File: config.mk
export PLATFORM = ihp-sg13g2
export DESIGN_NAME = fetch_ctrl
export DESIGN_NICKNAME = d
export VERILOG_FILES = /design/src/rtl/fetch_pkg.sv /design/src/rtl/fetch_ctrl_ret_stack.sv /design/src/rtl/fetch_ctrl.sv
export SDC_FILE = /design/constraint.sdc
export NUM_CORES = 1
export LEC_CHECK = 0
export BUFFER_PORTS_ARGS = -buffer_cell sg13g2_buf_2
export CAP_MARGIN = 20
export CORE_UTILIZATION = 42
export DETAILED_ROUTE_END_ITERATION = 7
export GPL_TIMING_DRIVEN = 0
export PLACE_DENSITY = 0.64
export SYNTH_ARGS = -nofsm -noshare
export SYNTH_HDL_FRONTEND = slang
export SYNTH_SLANG_ARGS = --single-unit
File: constraint.sdc
create_clock -name clk -period 2.18 [get_ports clk]
set_input_delay 0.218 -clock clk [delete_from_list [all_inputs] [get_ports clk]]
set_output_delay 0.218 -clock clk [all_outputs]
set_load 0.05 [all_outputs]
File: src/rtl/fetch_pkg.sv
// Shared types and constants for the fetch sequencer.
package fetch_pkg;

   typedef enum logic [1:0] {
      IDLE  = 2'd0,
      RUN   = 2'd1,
      DONE  = 2'd2,
      FAULT = 2'd3
   } fetch_state_t;

   localparam int unsigned CNT_W = 16;

endpackage

File: src/rtl/fetch_ctrl_ret_stack.sv
// Return-address LIFO. Push/pop beyond capacity are ignored; the caller owns
// all error decisions.
module ret_stack #(
   parameter int unsigned DEPTH = 4,
   parameter int unsigned W     = 10
) (
   input  logic         clk,
   input  logic         reset,
   input  logic         clear,
   input  logic         push,
   input  logic         pop,
   input  logic [W-1:0] push_data,
   output logic [W-1:0] top,
   output logic         full,
   output logic         empty
);

   localparam int unsigned PTR_W = $clog2(DEPTH);

   logic [W-1:0]   mem_q [DEPTH];
   logic [W-1:0]   mem_d [DEPTH];
   logic [PTR_W:0] cnt_q, cnt_d;
   logic [PTR_W:0] cnt_m1;

   assign cnt_m1 = cnt_q - 1'b1;
   assign full   = (cnt_q == (PTR_W+1)'(DEPTH));
   assign empty  = (cnt_q == '0);
   assign top    = mem_q[cnt_m1[PTR_W-1:0]];

   // Next occupancy and storage contents.
   always_comb begin
      mem_d = mem_q;
      cnt_d = cnt_q;
      if (clear) begin
         cnt_d = '0;
      end else if (push && !full) begin
         mem_d[cnt_q[PTR_W-1:0]] = push_data;
         cnt_d = cnt_q + 1'b1;
      end else if (pop && !empty) begin
         cnt_d = cnt_m1;
      end
   end

   // Occupancy register with synchronous reset; storage needs no reset.
   always_ff @(posedge clk) begin
      if (reset) cnt_q <= '0;
      else       cnt_q <= cnt_d;
      mem_q <= mem_d;
   end

endmodule

File: src/rtl/fetch_ctrl.sv
// Program-counter sequencer: start/halt, stall, relative branch, absolute
// jump and call/return, with range checking and a RUN-cycle counter.
module fetch_ctrl
   import fetch_pkg::*;
#(
   parameter  int unsigned ROM_SIZE    = 512,
   parameter  int unsigned OFF_W       = 6,
   parameter  int unsigned STACK_DEPTH = 4,
   parameter  int unsigned START_ADDR  = 0,
   localparam int unsigned ADDR_W      = $clog2(ROM_SIZE) + 1
) (
   input  logic              clk,
   input  logic              reset,
   input  logic              start,
   input  logic              stall,
   input  logic              halt,
   input  logic              br_taken,
   input  logic [OFF_W-1:0]  br_off,
   input  logic              jump,
   input  logic              call,
   input  logic              ret,
   input  logic [ADDR_W-1:0] jump_tgt,
   output logic [ADDR_W-1:0] instr_addr,
   output logic              busy,
   output logic              done,
   output logic              fault,
   output logic [CNT_W-1:0]  cycle_cnt
);

   fetch_state_t      state_q, state_d;
   logic [ADDR_W-1:0] pc_q, pc_d;
   logic [CNT_W-1:0]  cnt_q, cnt_d;

   logic [ADDR_W:0]   npc;
   logic              err;
   logic              stk_push, stk_pop, stk_clear;
   logic              stk_full, stk_empty;
   logic [ADDR_W-1:0] stk_top;

   ret_stack #(
      .DEPTH (STACK_DEPTH),
      .W     (ADDR_W)
   ) u_ret_stack (
      .clk       (clk),
      .reset     (reset),
      .clear     (stk_clear),
      .push      (stk_push),
      .pop       (stk_pop),
      .push_data (pc_q + 1'b1),
      .top       (stk_top),
      .full      (stk_full),
      .empty     (stk_empty)
   );

   // Next state, next PC, counter and stack control.
   always_comb begin
      state_d   = state_q;
      pc_d      = pc_q;
      cnt_d     = cnt_q;
      npc       = '0;
      err       = 1'b0;
      stk_push  = 1'b0;
      stk_pop   = 1'b0;
      stk_clear = 1'b0;
      unique case (state_q)
         RUN: begin
            if (cnt_q != '1) cnt_d = cnt_q + 1'b1;
            if (!stall) begin
               if (halt) begin
                  state_d = DONE;
               end else begin
                  // Candidate PC is formed one bit wider so negative branch
                  // results and PC+1 overflow both show up as out of range.
                  if (ret) begin
                     err     = stk_empty;
                     npc     = {1'b0, stk_top};
                     stk_pop = 1'b1;
                  end else if (call) begin
                     err      = stk_full;
                     npc      = {1'b0, jump_tgt};
                     stk_push = 1'b1;
                  end else if (jump) begin
                     npc = {1'b0, jump_tgt};
                  end else if (br_taken) begin
                     npc = {1'b0, pc_q}
                         + {{(ADDR_W+1-OFF_W){br_off[OFF_W-1]}}, br_off};
                  end else begin
                     npc = {1'b0, pc_q} + 1'b1;
                  end
                  if (npc >= (ADDR_W+1)'(ROM_SIZE)) err = 1'b1;
                  if (err) begin
                     state_d  = FAULT;
                     stk_push = 1'b0;
                     stk_pop  = 1'b0;
                  end else begin
                     pc_d = npc[ADDR_W-1:0];
                  end
               end
            end
         end
         default: begin
            if (start) begin
               state_d   = RUN;
               pc_d      = ADDR_W'(START_ADDR);
               cnt_d     = '0;
               stk_clear = 1'b1;
            end
         end
      endcase
   end

   // State, PC and counter registers.
   always_ff @(posedge clk) begin
      if (reset) begin
         state_q <= IDLE;
         pc_q    <= ADDR_W'(START_ADDR);
         cnt_q   <= '0;
      end else begin
         state_q <= state_d;
         pc_q    <= pc_d;
         cnt_q   <= cnt_d;
      end
   end

   assign instr_addr = pc_q;
   assign cycle_cnt  = cnt_q;
   assign busy       = (state_q == RUN);
   assign done       = (state_q == DONE);
   assign fault      = (state_q == FAULT);

endmodule

File: ihp-sg13g2_excerpts/config.mk
# Some lines of ihp-sg13g2/config.mk
# The design's config.mk overrides what is set with ?=.
export DONT_USE_CELLS += \
sg13g2_lgcp_1 \
sg13g2_sighold \
sg13g2_slgcp_1 \
sg13g2_dfrbp_2
export IO_PLACER_V ?= Metal2
export IO_PLACER_H ?= Metal3
export MIN_ROUTING_LAYER    ?= Metal2
export MAX_ROUTING_LAYER    ?= Metal5
File: ihp-sg13g2_excerpts/tech.lef
# Some lines of ihp-sg13g2/lef/sg13g2_tech.lef
LAYER Metal2
  TYPE ROUTING ;
  DIRECTION VERTICAL ;
  PITCH 0.48 ;
  WIDTH 0.20 ;
END Metal2
LAYER Metal3
  TYPE ROUTING ;
  DIRECTION HORIZONTAL ;
  PITCH 0.42 ;
  WIDTH 0.20 ;
END Metal3
LAYER Metal4
  TYPE ROUTING ;
  DIRECTION VERTICAL ;
  PITCH 0.48 ;
  WIDTH 0.20 ;
END Metal4
LAYER Metal5
  TYPE ROUTING ;
  DIRECTION HORIZONTAL ;
  PITCH 0.42 ;
  WIDTH 0.20 ;
END Metal5
# Some lines of ihp-sg13g2/lef/sg13g2_stdcell.lef
SITE CoreSite
  CLASS CORE ;
  SIZE 0.48 BY 3.78 ;
END CoreSite
File: ihp-sg13g2_excerpts/setRC.tcl
# Some lines of ihp-sg13g2/setRC.tcl
# kohm/um and pF/um, for estimates until the routed wires are extracted.
set_layer_rc -layer Metal2 -resistance 2.53519E-03 -capacitance 1.69121E-04
set_layer_rc -layer Metal3 -resistance 1.54329E-03 -capacitance 1.82832E-04
set_layer_rc -layer Metal4 -resistance 6.31424E-04 -capacitance 1.66454E-04
set_layer_rc -layer Metal5 -resistance 6.84051E-04 -capacitance 8.57431E-05
set_wire_rc -signal -resistance 2.07259E-03 -capacitance 1.73072E-04
set_wire_rc -clock -resistance 2.48603E-03 -capacitance 1.44812E-04
File: ihp-sg13g2_excerpts/cells.lib
/* Excerpt of the cell library that the flow read, with its values unchanged. It holds, for a
   selection of cell families, the type with the most total area after synthesis of run 1. Some
   cells of the worst setup path after synthesis of run 1 are included. Delay tables are given for
   some arcs of that path, cut to the rows and columns near its slews and loads. Where several
   tables fit an arc's edges, the slowest sets its delay; tables that set no delay on this path are
   left out. Further tables are examples, with their first few index points only. Other cells,
   attributes and tables are omitted. */
/* ihp-sg13g2/lib/sg13g2_stdcell_typ_1p20V_25C.lib */
library (sg13g2_stdcell_typ_1p20V_25C) {
  delay_model : table_lookup;
  capacitive_load_unit (1,pf);
  leakage_power_unit : "1pW";
  time_unit : "1ns";
  voltage_unit : "1V";
  input_threshold_pct_fall : 50;
  input_threshold_pct_rise : 50;
  nom_temperature : 25;
  nom_voltage : 1.2;
  output_threshold_pct_fall : 50;
  output_threshold_pct_rise : 50;
  slew_lower_threshold_pct_fall : 20;
  slew_lower_threshold_pct_rise : 20;
  slew_upper_threshold_pct_fall : 80;
  slew_upper_threshold_pct_rise : 80;
  operating_conditions (sg13g2_stdcell_typ_1p20V_25C) {
    process : 1;
    temperature : 25;
    voltage : 1.2;
  }
  power_lut_template (POWER_7x7ds1) {
    variable_1 : input_transition_time;
    variable_2 : total_output_net_capacitance;
  }
  lu_table_template (TIMING_DELAY_7x7ds1) {
    variable_1 : input_net_transition;
    variable_2 : total_output_net_capacitance;
  }
  power_lut_template (passive_POWER_7x1ds1) {
    variable_1 : input_transition_time;
  }
  cell (sg13g2_a21oi_1) {
    area : 9.072;
    cell_leakage_power : 114.477;
    pin (Y) {
      direction : "output";
      function : "!((A1*A2)+B1)";
      max_capacitance : 0.3;
    }
    pin (A1) {
      direction : "input";
      capacitance : 0.00301392;
    }
    pin (A2) {
      direction : "input";
      capacitance : 0.00304949;
    }
    pin (B1) {
      direction : "input";
      capacitance : 0.00287829;
    }
  }
  cell (sg13g2_a221oi_1) {
    area : 14.5152;
    pin (Y) {
      direction : "output";
      function : "!((A1*A2)+(B1*B2)+C1)";
      max_capacitance : 0.3;
      timing () {
        related_pin : "A1";
        timing_sense : negative_unate;
        timing_type : combinational;
        when : "(A2 * !B1 * !B2 * !C1)";
        cell_fall (TIMING_DELAY_7x7ds1) {
          index_1 ("0.0186, 0.0966");
          index_2 ("0.001, 0.0234, 0.039");
          values ( \
            "0.0513112, 0.151401, 0.216943", \
            "0.0874307, 0.193523, 0.25923" \
          );
        }
      }
    }
    pin (A1) {
      direction : "input";
      capacitance : 0.00296655;
    }
    pin (A2) {
      direction : "input";
      capacitance : 0.00300247;
    }
    pin (B1) {
      direction : "input";
      capacitance : 0.00292453;
    }
    pin (B2) {
      direction : "input";
      capacitance : 0.00302059;
    }
    pin (C1) {
      direction : "input";
      capacitance : 0.0028559;
    }
  }
  cell (sg13g2_and2_1) {
    area : 9.072;
    pin (X) {
      direction : "output";
      function : "(A*B)";
      max_capacitance : 0.3;
      timing () {
        related_pin : "A";
        timing_sense : positive_unate;
        timing_type : combinational;
        cell_rise (TIMING_DELAY_7x7ds1) {
          index_1 ("0.0186, 0.0966, 0.174");
          index_2 ("0.001, 0.0234, 0.039");
          values ( \
            "0.0662975, 0.135082, 0.178785", \
            "0.0984872, 0.168245, 0.211872", \
            "0.119611, 0.190195, 0.234048" \
          );
        }
      }
    }
    pin (A) {
      direction : "input";
      capacitance : 0.00254256;
    }
    pin (B) {
      direction : "input";
      capacitance : 0.00253612;
    }
  }
  cell (sg13g2_buf_8) {
    area : 23.5872;
    pin (X) {
      direction : "output";
      function : "A";
      max_capacitance : 2.4;
      timing () {
        related_pin : "A";
        timing_sense : positive_unate;
        timing_type : combinational;
        cell_fall (TIMING_DELAY_7x7ds1) {
          index_1 ("0.0186, 0.0966, 0.174");
          index_2 ("0.001, 0.1872, 0.312");
          values ( \
            "0.0630408, 0.128584, 0.164302", \
            "0.100198, 0.166951, 0.202729", \
            "0.124937, 0.193854, 0.229647" \
          );
        }
      }
    }
    pin (A) {
      direction : "input";
      capacitance : 0.00856578;
    }
  }
  cell (sg13g2_dfrbpq_1) {
    area : 48.9888;
    cell_leakage_power : 510.516;
    pin (Q) {
      direction : "output";
      function : "IQ";
      max_capacitance : 0.3;
    }
    pin (CLK) {
      direction : "input";
      capacitance : 0.00276968;
      internal_power () {
        rise_power (passive_POWER_7x1ds1) {
          index_1 ("0.0186, 0.0966, 0.174");
          values ( \
            "0.0110468, 0.0106605, 0.0106869" \
          );
        }
      }
    }
    pin (D) {
      direction : "input";
      capacitance : 0.00141962;
    }
    pin (RESET_B) {
      direction : "input";
      capacitance : 0.00508666;
    }
    ff (IQ,IQN) {
      clear : "RESET_B'";
      clocked_on : "CLK";
      next_state : "D";
    }
  }
  cell (sg13g2_mux2_1) {
    area : 18.144;
    cell_leakage_power : 246.339;
    pin (X) {
      direction : "output";
      function : "(!S*A0)+(S*A1)";
      max_capacitance : 0.3;
      timing () {
        related_pin : "S";
        timing_sense : negative_unate;
        timing_type : combinational;
        when : "(A0 * !A1)";
        cell_fall (TIMING_DELAY_7x7ds1) {
          index_1 ("0.0966, 0.174, 0.3294");
          index_2 ("0.001, 0.0234, 0.039");
          values ( \
            "0.171992, 0.237997, 0.274246", \
            "0.193266, 0.259153, 0.295551", \
            "0.223782, 0.289763, 0.326061" \
          );
        }
      }
      internal_power () {
        related_pin : "S";
        rise_power (POWER_7x7ds1) {
          index_1 ("0.0186, 0.0966, 0.174");
          index_2 ("0.001, 0.0234, 0.039");
          values ( \
            "0.00907677, 0.00945737, 0.00948487", \
            "0.00898543, 0.00934673, 0.00940513", \
            "0.00895423, 0.00924473, 0.00930633" \
          );
        }
      }
    }
    pin (A0) {
      direction : "input";
      capacitance : 0.00278055;
    }
    pin (A1) {
      direction : "input";
      capacitance : 0.00288461;
    }
    pin (S) {
      direction : "input";
      capacitance : 0.00505031;
    }
  }
  cell (sg13g2_nand3_1) {
    area : 9.072;
    pin (Y) {
      direction : "output";
      function : "!(A*B*C)";
      max_capacitance : 0.3;
      timing () {
        related_pin : "A";
        timing_sense : negative_unate;
        timing_type : combinational;
        cell_fall (TIMING_DELAY_7x7ds1) {
          index_1 ("0.0186, 0.0966");
          index_2 ("0.001, 0.0234");
          values ( \
            "0.0439296, 0.180243", \
            "0.0694206, 0.217081" \
          );
        }
      }
    }
    pin (A) {
      direction : "input";
      capacitance : 0.00287977;
    }
    pin (B) {
      direction : "input";
      capacitance : 0.00300949;
    }
    pin (C) {
      direction : "input";
      capacitance : 0.00297917;
    }
  }
}
# [Yosys cells after proc, flatten, opt, wreduce, memory -nomap -nowiden]
# Cells that the tools add are included.
# Widths: inputs -> output; s select.
[classes] addsub=6 order_cmp=4 eq_ne=10 n_mux=47 bitwise=3 reduce_logical=13
[ops] op="$mux 10" count=8
[ops] op="$mux 11" count=7
[ops] op="$mux 16" count=3
[ops] op="$bwmux 40" count=1
[ops] op="$bmux 10 s2" count=1
[ops] op="$demux 10 s2" count=1
[ops] op="$mux 1" count=19
[ops] op="$add 16x1->16 const B" count=1
[ops] op="$ne 16x16->1 const B" count=1
[ops] op="$add 10x1->11 const B" count=1
[ops] op="$add 10x11->11" count=1
[ops] op="$ge 11x10->1 const B" count=1
[ops] op="$add 10x1->10 const B" count=1
[ops] op="$mux 2" count=5
[ops] op="$ge 3x3->1 const B" count=2
[ops] op="$mux 3" count=2
[ops] op="$ne 2x2->1 const B" count=3
[ops] op="$not 2->3" count=2
[ops] op="$eq 2x2->1 const B" count=2
[ops] op="$reduce_and 2->1" count=2
[ops] op="$reduce_and 4->1" count=1
[ops] op="$reduce_bool 2->1" count=2
[ops] op="$add 3x1->3 const B" count=1
[ops] op="$eq 3x3->1 const B" count=1
[ops] op="other kinds (11)" count=14
[totals] regBits=71 input_bits=25 output_inout_bits=29 wordCells=91

# [Longest topological paths before layout]
# Gate-level depths: netlist of run 1.
[logic_depth] ltp_word=21 depth_mapped=13 depth_no_buf=8

# [Modules after synthesis]
# A second synthesis of run 1 with hierarchy kept.
[unflattened] cells_unflattened=460 area_unflattened_um2=8048.3
[by_module_without_submodules] module="fetch_ctrl" n_inst=1 cells_each=331 area_each_um2=4403.2
[by_module_without_submodules] module="ret_stack" n_inst=1 cells_each=129 area_each_um2=3645.1

# [Least setup slack after synthesis of run 1]
# Ideal clock, no wire load.
[synth_timing] path_kind="reg-to-reg" startpoint="register pc_q[0], in the netlist instr_addr[0]" endpoint="register u_ret_stack.mem_q[6] (netlist bit)" arrival_ns=1.768 required_ns=2.058 slack_ns=0.290 stages_incl_launch_ff=14 path_buffers=5 path_cell_list="dfrbpq_1 > buf_4 > and2_1 > buf_4 > a221oi_1 > or2_1 > buf_2 > a22oi_1 > a21o_1 > nand3_1 > buf_8 > nand2_1 > buf_2 > mux2_1"
[synth_between] elab_chain_len=19 word_cells_on_any_way=22 classes_between="add/sub: 3; order compare: 1; mux: 16; reduce/logical: 2"
[synth_rtl] element="start, declared" line_no="fetch_ctrl.sv:31" text="logic [ADDR_W-1:0] pc_q, pc_d;"
[synth_rtl] element="start signal, assigned" line_no="fetch_ctrl.sv:116" text="pc_q <= ADDR_W'(START_ADDR);"
[synth_rtl] element="start signal, assigned" line_no="fetch_ctrl.sv:120" text="pc_q <= pc_d;"
[synth_rtl] element="$add 10x11->11 / $add 10x1->11 (equally long branches)" line_no="fetch_ctrl.sv:86, fetch_ctrl.sv:88"
[synth_rtl] element="$mux 11" line_no="fetch_ctrl.sv:84" text="end else if (br_taken) begin"
[synth_rtl] element="$mux 11" line_no="fetch_ctrl.sv:82" text="end else if (jump) begin"
[synth_rtl] element="$mux 11" line_no="fetch_ctrl.sv:78" text="end else if (call) begin"
[synth_rtl] element="$mux 11" line_no="fetch_ctrl.sv:74" text="if (ret) begin"
[synth_rtl] element="$mux 11" line_no="fetch_ctrl.sv:69" text="if (halt) begin"
[synth_rtl] element="$mux 11" line_no="fetch_ctrl.sv:68" text="if (!stall) begin"
[synth_rtl] element="$mux 11" line_no="fetch_ctrl.sv:65" text="unique case (state_q)"
[synth_rtl] element="(+3 left out)"
[synth_rtl] element="$mux 1" line_no="fetch_ctrl.sv:68"
[synth_rtl] element="$mux 1" line_no="fetch_ctrl.sv:65"
[synth_rtl] element="$mux 1" line_no="fetch_ctrl.sv:91" text="if (err) begin"
[synth_rtl] element="$mux 1" line_no="fetch_ctrl.sv:69"
[synth_rtl] element="$mux 1" line_no="fetch_ctrl.sv:68"
[synth_rtl] element="$mux 1" line_no="fetch_ctrl.sv:65"
[synth_rtl] element="$logic_and 1x1->1" line_no="fetch_ctrl_ret_stack.sv:36" text="end else if (push && !full) begin"
[synth_rtl] element="$reduce_and 2->1 (no source line)"
[synth_rtl] element="end signal, assigned" line_no="fetch_ctrl_ret_stack.sv:48" text="mem_q <= mem_d;"
[synth_rtl] element="end, declared" line_no="fetch_ctrl_ret_stack.sv:20" text="logic [W-1:0] mem_q [DEPTH];"
# Several ways; a longest one is shown, not always the timed one. The select of a mux whose other input is x is not followed.
# A chain may end at the register's enable or synchronous reset.

# [Worst setup path in the final report of run 1]
[layout_timing] startpoint="register pc_q[1], in the netlist instr_addr[1]" endpoint="register u_ret_stack.mem_q[27] (netlist bit)"
# Same word-level chain as after synthesis.

# [Cells and area after synthesis of run 1, for the excerpt's cell types]
[synth_cell_usage] lib_cell="dfrbpq_1" count=71 area_um2=3478.2
[synth_cell_usage] lib_cell="mux2_1" count=54 area_um2=979.8
[synth_cell_usage] lib_cell="a21oi_1" count=30 area_um2=272.2
[synth_cell_usage] lib_cell="and2_1" count=21 area_um2=190.5
[synth_cell_usage] lib_cell="nand3_1" count=14 area_um2=127.0
[synth_cell_usage] lib_cell="a221oi_1" count=8 area_um2=116.1
[synth_cell_usage] lib_cell="buf_8" count=2 area_um2=47.2
[synth_cell_usage] lib_cell="other types (26)" count=260 area_um2=2712.2
[synth_cell_usage] lib_cell="total" count=460 area_um2=7923.1

# [Cell delays on the worst setup path before layout of run 1]
# Ideal clock, no wire load.
[synth_launch] path_kind="reg-to-reg" launch_clk_at_ns=0.0000
[synth_path_arcs] lib_cell="dfrbpq_1" pins="CLK -> Q" edges="rise -> rise" input_slew_ns=0.0000 fanout=2 load_cap_pF=0.0539 cell_delay_ns=0.2972
[synth_path_arcs] lib_cell="buf_4" pins="A -> X" edges="rise -> rise" input_slew_ns=0.2252 fanout=6 load_cap_pF=0.0193 cell_delay_ns=0.1725
[synth_path_arcs] lib_cell="and2_1" pins="A -> X" edges="rise -> rise" input_slew_ns=0.0457 fanout=1 load_cap_pF=0.0039 cell_delay_ns=0.0863
[synth_path_arcs] lib_cell="buf_4" pins="A -> X" edges="rise -> rise" input_slew_ns=0.0306 fanout=6 load_cap_pF=0.0206 cell_delay_ns=0.0933
[synth_path_arcs] lib_cell="a221oi_1" pins="A1 -> Y" edges="rise -> fall" input_slew_ns=0.0381 fanout=4 load_cap_pF=0.0142 cell_delay_ns=0.1201
[synth_path_arcs] lib_cell="or2_1" pins="A -> X" edges="fall -> fall" input_slew_ns=0.1280 fanout=1 load_cap_pF=0.0026 cell_delay_ns=0.1351
[synth_path_arcs] lib_cell="buf_2" pins="A -> X" edges="fall -> fall" input_slew_ns=0.0294 fanout=4 load_cap_pF=0.0147 cell_delay_ns=0.0845
[synth_path_arcs] lib_cell="a22oi_1" pins="A1 -> Y" edges="fall -> rise" input_slew_ns=0.0358 fanout=3 load_cap_pF=0.0085 cell_delay_ns=0.1049
[synth_path_arcs] lib_cell="a21o_1" pins="A1 -> X" edges="rise -> rise" input_slew_ns=0.1119 fanout=1 load_cap_pF=0.0029 cell_delay_ns=0.1278
[synth_path_arcs] lib_cell="nand3_1" pins="A -> Y" edges="rise -> fall" input_slew_ns=0.0302 fanout=1 load_cap_pF=0.0084 cell_delay_ns=0.0934
[synth_path_arcs] lib_cell="buf_8" pins="A -> X" edges="fall -> fall" input_slew_ns=0.0948 fanout=9 load_cap_pF=0.0265 cell_delay_ns=0.1085
[synth_path_arcs] lib_cell="nand2_1" pins="A -> Y" edges="fall -> rise" input_slew_ns=0.0280 fanout=1 load_cap_pF=0.0027 cell_delay_ns=0.0302
[synth_path_arcs] lib_cell="buf_2" pins="A -> X" edges="rise -> rise" input_slew_ns=0.0274 fanout=10 load_cap_pF=0.0510 cell_delay_ns=0.1364
[synth_path_arcs] lib_cell="mux2_1" pins="S -> X" edges="rise -> fall" input_slew_ns=0.1126 fanout=1 load_cap_pF=0.0014 cell_delay_ns=0.1776
[synth_path_end] arrival_ns=1.7677 required_ns=2.0578 slack_ns=0.2901

==> results.json, run 1 <==
{
  "status": "complete, but fails checks",
  "violations": "fanout limit",
  "ys_warn_count": 1,
  "antenna-diode-count": 0,
  "cp_max_fo": 8,
  "start_kind": "flop",
  "routedWlPerCell_um": 25.4,
  "fin_util_pct": 53.0,
  "drv_slew": 0,
  "path_class": "reg -> reg",
  "r2r_start": "instr_addr[1]",
  "groute.usage.overall_pct": 7.61,
  "vias": 3763,
  "critPathRequiredTime_ns": 2.39,
  "area_growth_pct": 21.1,
  "fp-row-count": 35,
  "setup_viol": 0,
  "ir_drop_uv": 3710,
  "syn_area_per_cell_sq_um": 17.2,
  "grt_pass1_wl_mm": 25.5,
  "max-slew-margin-rel_pct": 83.8,
  "worstMarginPinSlew_ns": 0.407,
  "clock_sinks": 71,
  "pin_count": 54,
  "h-tree-depth": 4,
  "synth.distinct_cells": 33,
  "min_period_ns": 2.06,
  "final_cell_area_sq_um": 9590,
  "dieArea_sq_um": 29700,
  "cts_buffers": 17,
  "gr-total-overflow": 0,
  "clock_latency_ns": 0.33,
  "start_util_pct": 43.8,
  "grt_pass1_vias": 3913,
  "design.core.area_sq_um": 18100,
  "grt_max_degree": 17,
  "rsz0062_at_grt": "no",
  "leakage_uw": 0.575,
  "ctsHoldBuffers": 0,
  "ant_nets": 0,
  "cts_tree": "done",
  "port_buffers": 50,
  "final_layout_size_suffix_gt1_share_pct": 14.1,
  "max_freq_ghz": 0.485,
  "clockRootBuffer": "buf_4",
  "antenna_found_initial": 0,
  "worstHoldStart": "halt",
  "viasPerCell": 5.94,
  "clk_path_buf_depth": 2,
  "tap_cells": 0,
  "netlist_instances": 460,
  "hold_viol": 0,
  "fp.dieW_um": 172,
  "place_congestion": 0.447,
  "wl_mm": 16.1,
  "worstPathArrival_ns": 2.27,
  "hp-class": "in -> reg",
  "startpoint": "instr_addr[1]",
  "place_area_sq_um": 9040,
  "drv_fanout": 1,
  "synth_area_sq_um": 7920,
  "skew_ns": 0.00626,
  "holdPathStages": 2,
  "dp_hpwl_mm": 12.4,
  "power.density_nw_per_um2": 305,
  "layout_common_cells": "dfrbpq_1, tiehi, buf_2",
  "cap_viol_max_count": 0,
  "drc_errors": 0,
  "nNetsFinal": 651,
  "die_h_um": 172,
  "seq_area_frac_synth_pct": 43.9,
  "ys_seq_elements": 71,
  "period_share_pct": 94.5,
  "drt_iter0_markers": 174,
  "reg2reg_depth": 16,
  "cp-end-kind": "flop",
  "drtPass1Iterations": 4,
  "path_clk_slew_ns": 0.04
}
## cell families after synthesis
group | count (synthesis) | share of synthesized area (%)
compound gates | 82 | 10.5
xor+xnor | 24 | 4.40
flops | 71 | 43.9
other cells | 1 | 0.0916
buf+inv | 59 | 6.05
mux | 64 | 17.2
simple gates | 159 | 17.9
## cell usage after synthesis, drive strengths merged
library cell / instances / area share (%)
a21o: 5 / 0.80
a21oi: 31 / 3.6
a221oi: 8 / 1.5
a22oi: 10 / 1.4
and2: 21 / 2.4
and3: 6 / 0.96
and4: 5 / 0.92
buf: 41 / 4.8
dfrbpq: 71 / 44
inv: 18 / 1.2
mux2: 54 / 12
mux4: 10 / 4.8
nand2: 34 / 3.1
nand2b: 7 / 0.80
nand3: 14 / 1.6
nand3b: 5 / 0.80
nand4: 9 / 1.2
nor2: 36 / 3.3
nor2b: 8 / 0.92
nor3: 5 / 0.66
nor4: 1 / 0.14
o21ai: 28 / 3.2
or2: 5 / 0.57
or3: 2 / 0.32
or4: 1 / 0.18
tiehi: 1 / 0.092
xnor2: 14 / 2.6
xor2: 10 / 1.8
## final timing paths
path                           end  slack [ns]
max          u_ret_stack.mem_q[27]        0.12
min reg2reg           cycle_cnt[7]        0.31
min                     state_q[0]        0.03
max reg2reg  u_ret_stack.mem_q[27]        0.12
## registers in the layout (all words and copies together), names as in the netlist
signal             cells
cycle_cnt             16
instr_addr            10
state_q                2
u_ret_stack.cnt_q      3
u_ret_stack.mem_q     40
## worst max-delay path, cell delays in order, from the launching register on
cell and delay [ns]:
dfrbpq_1 0.20, buf_8 0.09, and2_1 0.09, buf_4 0.10, a221oi_1 0.08, buf_2 0.11, or2_1 0.11, buf_2 0.09
a22oi_1 0.16, a21o_1 0.15, nand3_1 0.10, buf_8 0.10, buf_2 0.11, nand4_1 0.07, buf_4 0.12, buf_8 0.09
mux2_1 0.16
## report_power, final
group / internal (uW) / switching (uW) / total [uW]
combinational: 68.6 / 115 / 184
clock: 565 / 392 / 957
sequential: 1780 / 4.61 / 1780
total: 2410 / 512 / 2920
## area by class of cell
cell class | count | area [sq um]
inverter | 18 | 98.0
buffer | 41 | 381
sequential | 71 | 3480
tie | 71 | 515
clock buffer | 17 | 392
fill | 1049 | 8500
timing repair buffer | 77 | 722
multi-input combinational | 329 | 3960
clock inverter | 9 | 49.0
## through the flow
| stage | setup WS (ns) | setup TNS [ns] | hold slack [ns] | cells | total power [uW] |
|---|---|---|---|---|---|
| after floorplan | 0.290 | 0 | 0.290 | 530 | 1920 |
| after global placement | 0.160 | 0 | 0.304 | 580 | 1970 |
| after detailed placement | -0.423 | -15.48 | 0.309 | 601 | 1980 |
| after CTS | 0.00153 | 0 | 0.0178 | 632 | 2930 |
| after global routing | 0.0204 | 0 | 0.0161 | 633 | 3010 |
| final | 0.120 | 0 | 0.0325 | 633 | 2920 |
## per-layer routing
metal   part of all wire (%)  global-route usage, %  wire length, um  vias up
Metal2                    50                   19.1             8050     1705
Metal4                   5.9                 0.0613              947        0
Metal5                     0                      0                0        -
Metal3                    44                   12.0             7100      117
Metal1                     -                      -                -     1941
## what timing repair did
action | CTS | global route
gates resized for setup | 5 | 9
setup buffers | 5 | 1
setup endpoints to repair | 40 | 40
pin swaps | 2 | 1
No activity file was read; power rests on OpenSTA's default activity.
==> run 2: changes to the inputs <==
Settings changed: CORE_UTILIZATION 42 to 55, PLACE_DENSITY 0.64 to 0.8.
==> run 2 against run 1 <==
The run still ends with fanout limit unresolved. Setup slack got worse by 0.021 ns. Maximum frequency decreased by 1.0%. Wire length shrank 2.9%. Critical path depth fell by 2. Via count fell by 0.37%. Clock skew shrank 0.00069 ns. Sequential power about the same. Clock power shrank 1%. Global-route usage up 1.5 points. First-iteration DRC count up 64%. Non-clock buffer count fell by 2. Critical endpoint is now u_ret_stack.mem_q[3]. Largest cell class unchanged.
==> results.json, run 2 (synthesis results as in run 1) <==
{
  "fin_util_pct": 68.3,
  "clockRootBuffer": "buf_4",
  "cap_viol_max_count": 0,
  "drv_slew": 0,
  "critPathRequiredTime_ns": 2.39,
  "start_kind": "flop",
  "grt_pass1_vias": 3732,
  "hold_viol": 0,
  "place_congestion": 0.457,
  "worstMarginPinSlew_ns": 0.400,
  "final_layout_size_suffix_gt1_share_pct": 13.9,
  "leakage_uw": 0.327,
  "path_cells": "buf_8, and2_1, buf_4, a221oi_1, nor3_2, a22oi_1, a21o_1, nand3_1, buf_8, buf_2, nand2_1, buf_2, buf_4, mux2_1",
  "status": "complete, but fails checks",
  "period_share_pct": 95.5,
  "area_growth_pct": 20.7,
  "ir_drop_uv": 2800,
  "groute.usage.overall_pct": 9.09,
  "max-slew-margin-rel_pct": 84.1,
  "cp-end-kind": "flop",
  "cts_buffers": 17,
  "p_total_uw": 2910,
  "tap_cells": 0,
  "fill_cells": 700,
  "h-tree-depth": 4,
  "ant_nets": 0,
  "fp.dieW_um": 155,
  "cpMaxStageDelayCell": "a221oi_1",
  "ctsHoldBuffers": 0,
  "dieArea_sq_um": 24000,
  "cts_tree": "done",
  "min_period_ns": 2.08,
  "drv_fanout": 1,
  "worstPathArrival_ns": 2.29,
  "grt_pass1_wl_mm": 24.6,
  "cp_max_fo": 8,
  "path_class": "reg -> reg",
  "placed_cells": 601,
  "fp-row-count": 31,
  "setup_viol": 0,
  "wl_mm": 15.6,
  "drtPass1Iterations": 4,
  "vias": 3749,
  "clock_sinks": 71,
  "start_util_pct": 56.6,
  "antenna_found_initial": 0,
  "gr-total-overflow": 0,
  "max_stage_delay_ns": 0.23,
  "clk_path_buf_depth": 2,
  "drt_iter0_markers": 285,
  "hp-class": "in -> reg",
  "grt_max_degree": 17,
  "path_clk_slew_ns": 0.04,
  "top_register": "u_ret_stack.mem_q",
  "layout_common_cells": "dfrbpq_1, tiehi, buf_2",
  "antenna-diode-count": 0,
  "power.density_nw_per_um2": 304,
  "design.core.area_sq_um": 14000,
  "clock_latency_ns": 0.33,
  "pin_count": 54,
  "viasPerCell": 5.94,
  "port_buffers": 50,
  "setup-tns-final_ns": 0,
  "final_cells": 631,
  "drc_errors": 0,
  "dp_hpwl_mm": 12.1,
  "violations": "fanout limit",
  "routedWlPerCell_um": 24.8,
  "max_freq_ghz": 0.480,
  "skew_ns": 0.00557,
  "nNetsFinal": 649,
  "die_h_um": 155,
  "largest_reg_flops": 40
}
[run 2: cell types whose count changed in the layout (fill, tap and decap cells not counted), sizes merged]
cell	before	now
buf	135	133
[run 2: where the power goes]
part	internal, uW	switching (uW)	total (uW)
combinational	68.1	115	183
sequential	1780	4.86	1780
clock	565	379	944
[run 2: repair_timing]
item                                    in CTS  in global routing
resized for setup                            4                  8
setup buffers                                3                  1
pin swaps                                    2                  4
endpoints found under the setup margin      32                 40
[run 2: path summary, 6_finish.rpt]
path | from | slack (ns) | endpoint | cells past startpoint
min reg2reg | cycle_cnt[7] | 0.32 | cycle_cnt[7] | 2
max | instr_addr[1] | 0.1 | u_ret_stack.mem_q[3] | 14
min | halt | 0.03 | state_q[0] | 2
max reg2reg | instr_addr[1] | 0.1 | u_ret_stack.mem_q[3] | 14
[run 2: stage by stage]
| stage | instance area (sq um) | setup slack [ns] | hold WS, ns |
|---|---|---|---|
| after floorplan | 8430 | 0.290 | 0.290 |
| after global placement | 8890 | 0.180 | 0.299 |
| after detailed placement | 9040 | -0.390 | 0.310 |
| after CTS | 9510 | 0.00694 | 0.0257 |
| after global routing | 9560 | -0.0209 | 0.00612 |
| final | 9560 | 0.0987 | 0.0348 |
[run 2: final cells by class]
class	instances	area, sq um	share of cell area, %
multi-input cells	329	3960	41.4
inverters	18	98.0	1.02
clock inverters	9	49.0	0.512
repair buffers	75	688	7.19
flip-flops and latches	71	3480	36.4
plain buffers	41	381	3.99
tie cells	71	515	5.39
clock buffers	17	392	4.10
[run 2: per-layer routing]
layer	routed length (um)	global-route usage [%]
Metal3	6530	13.1
Metal4	797	0.267
Metal2	8290	24.3
Metal5	0	0
[run 2: critical path, delay by kind of cell, from the launching register on]
family                 cells  cell delay, ns
buffers and inverters      6            0.65
muxes                      1            0.18
DFF                        1            0.19
and+or+nand+nor            4            0.35
AOI/OAI and AO/OA          3            0.58
